<file path="config.mk">
export PLATFORM = asap7
export DESIGN_NAME = sha256_block_packer_flat
export DESIGN_NICKNAME = d
export VERILOG_FILES = /design/src/rtl/sha256_block_packer_if.sv /design/src/rtl/sha256_block_packer.sv /design/src/flat_wrapper.sv
export SDC_FILE = /design/constraint.sdc
export NUM_CORES = 2
export LEC_CHECK = 0
export BUFFER_PORTS_ARGS = -buffer_cell BUFx2_ASAP7_75t_R
export CAP_MARGIN = 10
export CORE_MARGIN = 3
export CORE_UTILIZATION = 40
export CORNER = TC
export CTS_BUF_LIST = BUFx2_ASAP7_75t_R
export CTS_CLUSTER_DIAMETER = 8
export DETAILED_ROUTE_END_ITERATION = 7
export HOLD_SLACK_MARGIN = 3.0
export SETUP_SLACK_MARGIN = 20.0
export SYNTH_ARGS = -nofsm -noshare
export SYNTH_HDL_FRONTEND = slang
export SYNTH_SLANG_ARGS = --single-unit
</file>
<file path="constraint.sdc">
# times in ps, capacitances in fF
create_clock -name clk -period 835 [get_ports clk]
set_clock_uncertainty 5 [all_clocks]
set_input_delay 125.25 -clock clk [delete_from_list [all_inputs] [get_ports clk]]
set_output_delay 125.25 -clock clk [all_outputs]
set_load 2 [all_outputs]
</file>
<file path="src/rtl/sha256_block_packer_if.sv">
// Stream-in / block-out bus of the SHA-256 block packer.
// "master" is the host-side view; "slave" is the packer's view.
interface sha256_block_packer_if #(
    parameter int unsigned IN_BYTES = 4
);
    localparam int unsigned DW  = 8 * IN_BYTES;
    localparam int unsigned NBW = $clog2(IN_BYTES + 1);

    logic           s_valid;
    logic           s_ready;
    logic [DW-1:0]  s_data;
    logic           s_last;
    logic [NBW-1:0] s_nbytes;
    logic           m_valid;
    logic           m_ready;
    logic [511:0]   m_block;
    logic           m_first;
    logic           m_last;
    logic           err_len;

    modport master (
        output s_valid, s_data, s_last, s_nbytes, m_ready,
        input  s_ready, m_valid, m_block, m_first, m_last, err_len
    );

    modport slave (
        input  s_valid, s_data, s_last, s_nbytes, m_ready,
        output s_ready, m_valid, m_block, m_first, m_last, err_len
    );
endinterface

</file>
<file path="src/rtl/sha256_block_packer.sv">
// Packs a byte stream into padded 512-bit SHA-256 blocks with the 64-bit
// length field, flagging the first and last block of each message.
module sha256_block_packer #(
    parameter int unsigned IN_BYTES = 4,
    parameter int unsigned LEN_W    = 64
) (
    input  logic                 clk,
    input  logic                 rst_n,
    sha256_block_packer_if.slave bus
);
    localparam int unsigned DW     = 8 * IN_BYTES;
    localparam int unsigned NBW    = $clog2(IN_BYTES + 1);
    localparam int unsigned NBW1   = NBW + 1;
    localparam int unsigned BLK_W  = 512;
    localparam int unsigned IDX_W  = 7;
    localparam int unsigned LAST_P = 55;
    localparam int unsigned FULL_P = 64;

    typedef enum logic [1:0] {ACCEPT, PAD, EMIT, EMIT_LEN} state_e;

    state_e           state_q, state_d;
    logic [BLK_W-1:0] buf_q, buf_d;
    logic [IDX_W-1:0] byte_idx_q, byte_idx_d;
    logic [IDX_W-1:0] p_q, p_d;
    logic [LEN_W-1:0] bit_cnt_q, bit_cnt_d;
    logic             first_pend_q, first_pend_d;
    logic             len_pend_q, len_pend_d;
    logic             s_ready_q, s_ready_d;
    logic             m_valid_q, m_valid_d;
    logic [BLK_W-1:0] m_block_q, m_block_d;
    logic             m_first_q, m_first_d;
    logic             m_last_q, m_last_d;
    logic             err_len_q, err_len_d;

    logic [NBW-1:0]   nb_c;
    logic [8:0]       shamt_c;
    logic [BLK_W-1:0] wr_mask_c, wr_data_c, buf_wr_c, pad_c;
    logic [LEN_W-1:0] add_c;
    logic [LEN_W:0]   sum_c;
    logic [63:0]      len_c;
    logic [IDX_W-1:0] idx_next_c;
    logic             hs_c;

    // Beat write, length accumulation and the padded-block datapath
    always_comb begin
        nb_c       = ({1'b0, bus.s_nbytes} > NBW1'(IN_BYTES)) ? NBW'(IN_BYTES) : bus.s_nbytes;
        shamt_c    = {byte_idx_q[5:0], 3'b000};
        wr_mask_c  = {{DW{1'b1}}, {(BLK_W-DW){1'b0}}} >> shamt_c;
        wr_data_c  = {bus.s_data, {(BLK_W-DW){1'b0}}} >> shamt_c;
        buf_wr_c   = (buf_q & ~wr_mask_c) | wr_data_c;
        add_c      = bus.s_last ? LEN_W'({nb_c, 3'b000}) : LEN_W'(DW);
        sum_c      = {1'b0, bit_cnt_q} + {1'b0, add_c};
        len_c      = 64'(bit_cnt_q);
        idx_next_c = byte_idx_q + IDX_W'(IN_BYTES);
        hs_c       = m_valid_q && bus.m_ready;

        // Bytes past p are stale buffer contents and must be forced to zero
        pad_c = '0;
        for (int i = 0; i < 64; i++) begin
            if (IDX_W'(i) < p_q) begin
                pad_c[BLK_W-1-8*i -: 8] = buf_q[BLK_W-1-8*i -: 8];
            end else if (IDX_W'(i) == p_q) begin
                pad_c[BLK_W-1-8*i -: 8] = 8'h80;
            end
        end
        if (p_q <= IDX_W'(LAST_P)) begin
            pad_c[63:0] = len_c;
        end
    end

    // Next-state and registered-output logic
    always_comb begin
        state_d      = state_q;
        buf_d        = buf_q;
        byte_idx_d   = byte_idx_q;
        p_d          = p_q;
        bit_cnt_d    = bit_cnt_q;
        first_pend_d = first_pend_q;
        len_pend_d   = len_pend_q;
        s_ready_d    = s_ready_q;
        m_valid_d    = m_valid_q;
        m_block_d    = m_block_q;
        m_first_d    = m_first_q;
        m_last_d     = m_last_q;
        err_len_d    = err_len_q;

        case (state_q)
            ACCEPT: begin
                s_ready_d = 1'b1;
                if (bus.s_valid && s_ready_q) begin
                    buf_d     = buf_wr_c;
                    bit_cnt_d = sum_c[LEN_W-1:0];
                    if (sum_c[LEN_W]) begin
                        err_len_d = 1'b1;
                    end
                    if (bus.s_last) begin
                        p_d       = byte_idx_q + IDX_W'(nb_c);
                        s_ready_d = 1'b0;
                        state_d   = PAD;
                    end else if (idx_next_c == IDX_W'(FULL_P)) begin
                        byte_idx_d = '0;
                        m_block_d  = buf_wr_c;
                        m_valid_d  = 1'b1;
                        m_first_d  = first_pend_q;
                        m_last_d   = 1'b0;
                        len_pend_d = 1'b0;
                        s_ready_d  = 1'b0;
                        state_d    = EMIT;
                    end else begin
                        byte_idx_d = idx_next_c;
                    end
                end
            end
            PAD: begin
                byte_idx_d = '0;
                m_block_d  = pad_c;
                m_valid_d  = 1'b1;
                m_first_d  = first_pend_q;
                m_last_d   = (p_q <= IDX_W'(LAST_P));
                len_pend_d = (p_q > IDX_W'(LAST_P));
                state_d    = EMIT;
            end
            EMIT, EMIT_LEN: begin
                if (hs_c) begin
                    first_pend_d = 1'b0;
                    if (len_pend_q) begin
                        // The 0x80 marker only lands here when the data filled the block
                        m_block_d  = {(p_q == IDX_W'(FULL_P)) ? 8'h80 : 8'h00, 440'd0, len_c};
                        m_first_d  = 1'b0;
                        m_last_d   = 1'b1;
                        len_pend_d = 1'b0;
                        state_d    = EMIT_LEN;
                    end else begin
                        m_valid_d = 1'b0;
                        s_ready_d = 1'b1;
                        state_d   = ACCEPT;
                        if (m_last_q) begin
                            byte_idx_d   = '0;
                            bit_cnt_d    = '0;
                            err_len_d    = 1'b0;
                            first_pend_d = 1'b1;
                        end
                    end
                end
            end
            default: state_d = ACCEPT;
        endcase
    end

    always_ff @(posedge clk or negedge rst_n) begin
        if (!rst_n) begin
            state_q      <= ACCEPT;
            buf_q        <= '0;
            byte_idx_q   <= '0;
            p_q          <= '0;
            bit_cnt_q    <= '0;
            first_pend_q <= 1'b1;
            len_pend_q   <= 1'b0;
            s_ready_q    <= 1'b0;
            m_valid_q    <= 1'b0;
            m_block_q    <= '0;
            m_first_q    <= 1'b0;
            m_last_q     <= 1'b0;
            err_len_q    <= 1'b0;
        end else begin
            state_q      <= state_d;
            buf_q        <= buf_d;
            byte_idx_q   <= byte_idx_d;
            p_q          <= p_d;
            bit_cnt_q    <= bit_cnt_d;
            first_pend_q <= first_pend_d;
            len_pend_q   <= len_pend_d;
            s_ready_q    <= s_ready_d;
            m_valid_q    <= m_valid_d;
            m_block_q    <= m_block_d;
            m_first_q    <= m_first_d;
            m_last_q     <= m_last_d;
            err_len_q    <= err_len_d;
        end
    end

    assign bus.s_ready = s_ready_q;
    assign bus.m_valid = m_valid_q;
    assign bus.m_block = m_block_q;
    assign bus.m_first = m_first_q;
    assign bus.m_last  = m_last_q;
    assign bus.err_len = err_len_q;
endmodule

</file>
<file path="src/flat_wrapper.sv">
// flat-port wrapper written by rule: the top's interface ports become plain ports
module sha256_block_packer_flat 
#(
    parameter int unsigned IN_BYTES = 4,
    parameter int unsigned LEN_W    = 64
)
  (clk, rst_n, bus_s_valid, bus_s_data, bus_s_last, bus_s_nbytes, bus_m_ready, bus_s_ready, bus_m_valid, bus_m_block, bus_m_first, bus_m_last, bus_err_len);
  sha256_block_packer_if #(.IN_BYTES(IN_BYTES)) bus_i ();
  input  logic clk;
  input  logic rst_n;
  input wire logic [$bits(bus_i.s_valid)-1:0] bus_s_valid;
  input wire logic [$bits(bus_i.s_data)-1:0] bus_s_data;
  input wire logic [$bits(bus_i.s_last)-1:0] bus_s_last;
  input wire logic [$bits(bus_i.s_nbytes)-1:0] bus_s_nbytes;
  input wire logic [$bits(bus_i.m_ready)-1:0] bus_m_ready;
  output wire logic [$bits(bus_i.s_ready)-1:0] bus_s_ready;
  output wire logic [$bits(bus_i.m_valid)-1:0] bus_m_valid;
  output wire logic [$bits(bus_i.m_block)-1:0] bus_m_block;
  output wire logic [$bits(bus_i.m_first)-1:0] bus_m_first;
  output wire logic [$bits(bus_i.m_last)-1:0] bus_m_last;
  output wire logic [$bits(bus_i.err_len)-1:0] bus_err_len;
  assign bus_i.s_valid = bus_s_valid;
  assign bus_i.s_data = bus_s_data;
  assign bus_i.s_last = bus_s_last;
  assign bus_i.s_nbytes = bus_s_nbytes;
  assign bus_i.m_ready = bus_m_ready;
  assign bus_s_ready = bus_i.s_ready;
  assign bus_m_valid = bus_i.m_valid;
  assign bus_m_block = bus_i.m_block;
  assign bus_m_first = bus_i.m_first;
  assign bus_m_last = bus_i.m_last;
  assign bus_err_len = bus_i.err_len;
  sha256_block_packer #(.IN_BYTES(IN_BYTES), .LEN_W(LEN_W)) u_core (.clk(clk), .rst_n(rst_n), .bus(bus_i));
endmodule
</file>
==> impl_metrics.prom <==
# TYPE chip_impl_metric gauge
chip_impl_info{name="rsz0062_at_grt",value="false"} 1
chip_impl_metric{name="routed-via-count",unit=""} 63065
chip_impl_metric{name="final_hold_viol_count",unit=""} 0
chip_impl_metric{name="p_leak",unit="µW"} 0.5934
chip_impl_metric{name="vias_per_cell",unit=""} 8.239
chip_impl_metric{name="globalRouteTotalUtil",unit="%"} 11.78
chip_impl_info{name="outcome",value="finished, violations left"} 1
chip_impl_metric{name="postLayoutCellArea",unit="µm²"} 921.4
chip_impl_metric{name="hpwlAfterDp",unit="mm"} 18.10
chip_impl_metric{name="antenna-diode-count",unit=""} 0
chip_impl_metric{name="powerDensity",unit="nW/µm²"} 8794
chip_impl_info{name="worst-setup-path-type",value="reg -> reg"} 1
chip_impl_metric{name="timing.final.max_slew_violations",unit=""} 54
chip_impl_info{name="cp-end-kind",value="flop"} 1
chip_impl_metric{name="h-tree-depth",unit=""} 4
chip_impl_metric{name="placedInstanceArea",unit="µm²"} 892.1
chip_impl_info{name="tritoncts",value="built"} 1
chip_impl_metric{name="grt_first_pass_wirelength",unit="mm"} 36.96
chip_impl_info{name="holdCritPathClass",value="in -> reg"} 1
chip_impl_metric{name="worst_slew_pin_slew",unit="ps"} 338.7
chip_impl_metric{name="synth_cell_types",unit=""} 43
chip_impl_metric{name="fp.dieW",unit="µm"} 51.15
chip_impl_metric{name="syn-instance-count",unit=""} 5557
chip_impl_metric{name="yosysWarnings",unit=""} 1
chip_impl_metric{name="ys_seq_elements",unit=""} 1106
chip_impl_info{name="top_signal_layer_used",value="M6"} 1
chip_impl_metric{name="routed_wl",unit="mm"} 26.79
chip_impl_metric{name="ant_nets",unit=""} 0
chip_impl_metric{name="die_area",unit="µm²"} 2616
chip_impl_metric{name="global_route.overflow_total",unit=""} 0
chip_impl_metric{name="drc",unit=""} 0
chip_impl_metric{name="min_period",unit="ps"} 639.5
chip_impl_metric{name="fin_setup_tns",unit="ps"} 0
chip_impl_metric{name="worstPathMaxFanout",unit=""} 98
chip_impl_metric{name="detailroute.wirelength.m3",unit="mm"} 12.36
chip_impl_metric{name="worstSkewPairLatency",unit="ps"} 170
chip_impl_metric{name="post_drt_wl_per_cell",unit="µm"} 3.500
chip_impl_metric{name="largest_net_degree_at_the_start_of_global_routing",unit=""} 153
chip_impl_metric{name="floorplan.initialDensity",unit="%"} 40.35
chip_impl_metric{name="ir_drop",unit="mV"} 4.234
chip_impl_metric{name="gp_routability_congestion",unit=""} 0.6110
chip_impl_info{name="timing.critical_path.from_type",value="flop"} 1
chip_impl_metric{name="synth_seq_area_share",unit="%"} 51.42
chip_impl_metric{name="cts.reportedPaths.clkPinSlew",unit="ps"} 27
chip_impl_metric{name="numCtsBuffers",unit=""} 199
chip_impl_metric{name="timing.critical_path.required",unit="ps"} 971
chip_impl_metric{name="synth_area",unit="µm²"} 815.4
chip_impl_metric{name="wl_m4",unit="mm"} 4.218
chip_impl_metric{name="drt_pass1_iterations",unit=""} 6
chip_impl_metric{name="cts_sinks",unit=""} 1106
chip_impl_metric{name="clock_tree.buffer_depth",unit=""} 3
chip_impl_metric{name="m2_length",unit="mm"} 9.223
chip_impl_metric{name="syn_to_final_growth",unit="%"} 13.00
chip_impl_metric{name="ffs_w_async_s_r_synth",unit="%"} 100.0
chip_impl_metric{name="totalPowerFinal",unit="µW"} 8103
chip_impl_metric{name="design.core.area",unit="µm²"} 2021
chip_impl_metric{name="slew_headroom",unit="%"} -5.851
chip_impl_metric{name="final.period_utilization",unit="%"} 76.59
chip_impl_info{name="violations_in_the_final_reports",value="slew limit"} 1
chip_impl_info{name="postSynth.topFlopCell",value="DFFASRHQNx1"} 1
chip_impl_metric{name="rows",unit=""} 166
chip_impl_metric{name="worst_path_arrival_time",unit="ps"} 775
chip_impl_metric{name="boundaryPins",unit=""} 557
chip_impl_metric{name="post_route_cells_drive_above_1_share",unit="%"} 27.08
chip_impl_metric{name="initialDrtViolationCount",unit=""} 1812
chip_impl_info{name="leading_cell_types_in_the_layout_fill_and_taps_excluded",value="DFFASRHQNx1, TIEHIx1, BUFx2"} 1
chip_impl_metric{name="worst_hold_slack_after_final_layout",unit="ps"} 29.17
chip_impl_metric{name="buffer_ports.inserted",unit=""} 556
chip_impl_info{name="ctsRootBufferMaster",value="BUFx2"} 1
chip_impl_metric{name="die_height",unit="µm"} 51.15
chip_impl_metric{name="setup-violations-final",unit=""} 0
chip_impl_metric{name="cap_viol_max_count",unit=""} 0
chip_impl_metric{name="vias_in_the_first_global_route",unit=""} 52164
chip_impl_metric{name="avgSynthCellArea",unit="µm²"} 0.1467
chip_impl_metric{name="max_freq",unit="MHz"} 1564
chip_impl_metric{name="final_net_count",unit=""} 7141
Yosys cell counts, drive strengths merged (12+ instances only):
master	n	share of area (%)
OA222	33	0.71
OAI21	190	2.7
INV	777	4.2
DFFASRHQN	1106	51
OA211	171	2.4
OAI22	46	0.82
OR5	24	0.34
OR4	90	1.1
OA21	487	6.1
NOR2	534	5.7
NAND2	248	2.7
OR3	116	1.2
OR2	46	0.50
AO32	64	0.92
XNOR2	12	0.24
AO221	135	2.4
AOI21	162	2.3
AO21	569	6.1
AND3	55	0.60
AND4	29	0.36
AND2	147	1.6
AOI22	13	0.23
BUF	448	4.1
XOR2	14	0.28
routing by layer:
layer  track usage (%)  vias to the layer above
M2               27.28                    36209
M7                   0                        -
M1                   -                    20704
M4               5.395                      753
M6                   0                        0
M3               22.47                     5391
M5               2.825                        8
repair_timing:
| action | in CTS | in global routing |
|---|---|---|
| endpoints found under the hold margin | 239 | 66 |
| hold buffers | 24 | 19 |
| setup buffers | 0 | 0 |
| setup endpoints to repair | 0 | 0 |
| gates resized for setup | 0 | 0 |
power breakdown:
part	switching, µW	internal [µW]	total (µW)
Sequential	510	2590	3100
Clock	607	366	973
Combinational	2220	1800	4030
final cells by class:
class / instances / area [µm²]
Tie cell: 1106 / 48.38
Tap cell: 416 / 12.13
Multi-Input combinational cell: 3225 / 328.4
Fill cell: 10461 / 1100
Timing Repair Buffer: 685 / 54.38
Clock buffer: 296 / 21.58
Clock inverter: 43 / 3.222
Sequential cell: 1106 / 419.3
Inverter: 777 / 34.00
final timing paths:
kind | start | slack, ps | cells after the start | to
setup reg to reg | u_core.state_q[0] | 196 | 6 | u_core.bus.m_block[485]
hold reg to reg | u_core.bus.m_block[162] | 52 | 1 | u_core.bus.m_block[162]
setup / recovery | u_core.state_q[0] | 196 | 6 | u_core.bus.m_block[485]
min in group asynchronous | rst_n | 41 | 5 | u_core.bus.m_block[505]
hold / removal | bus_s_data[25] | 29 | 2 | u_core.buf_q[25]
max in group asynchronous | rst_n | 542 | 7 | u_core.buf_q[370]
per-stage QoR:
stage                     setup slack, ps  util (%)  instances
after floorplan                     369.1         -       6662
after global placement              268.1     44.14       7269
after detailed placement            253.1     44.14       7269
after CTS                           245.4     45.46       7632
after global routing                205.0     45.59       7654
final                               195.5     45.59       7654
state kept, by name, summed over array words and instances (netlist names):
register / count
u_core.bus.m_last: 1
u_core.bit_cnt_q: 61
u_core.byte_idx_q: 5
u_core.bus.s_ready: 1
u_core.first_pend_q: 1
u_core.buf_q: 512
u_core.bus.m_first: 1
u_core.p_q: 7
u_core.state_q: 2
u_core.bus.m_block: 512
u_core.bus.err_len: 1
u_core.bus.m_valid: 1
u_core.len_pend_q: 1
critical path: stages, from the launching register on:
cell and delay [ps]:
DFFASRHQNx1 96, NAND2x1 107, AO31x2 64, AND3x4 35
OA21x2 89, BUFx10 72, OA21x2 52
kinds of logic after synthesis:
group / after synthesis / share of synthesized area, %
xor+xnor: 26 / 0.5114
other cells: 1 / 0.005364
compound gates: 1894 / 25.30
flops: 1106 / 51.42
buf+inv: 1225 / 8.300
simple gates: 1304 / 14.44
fa+ha+maj: 1 / 0.02503
No activity file was read; power rests on OpenSTA's default activity.
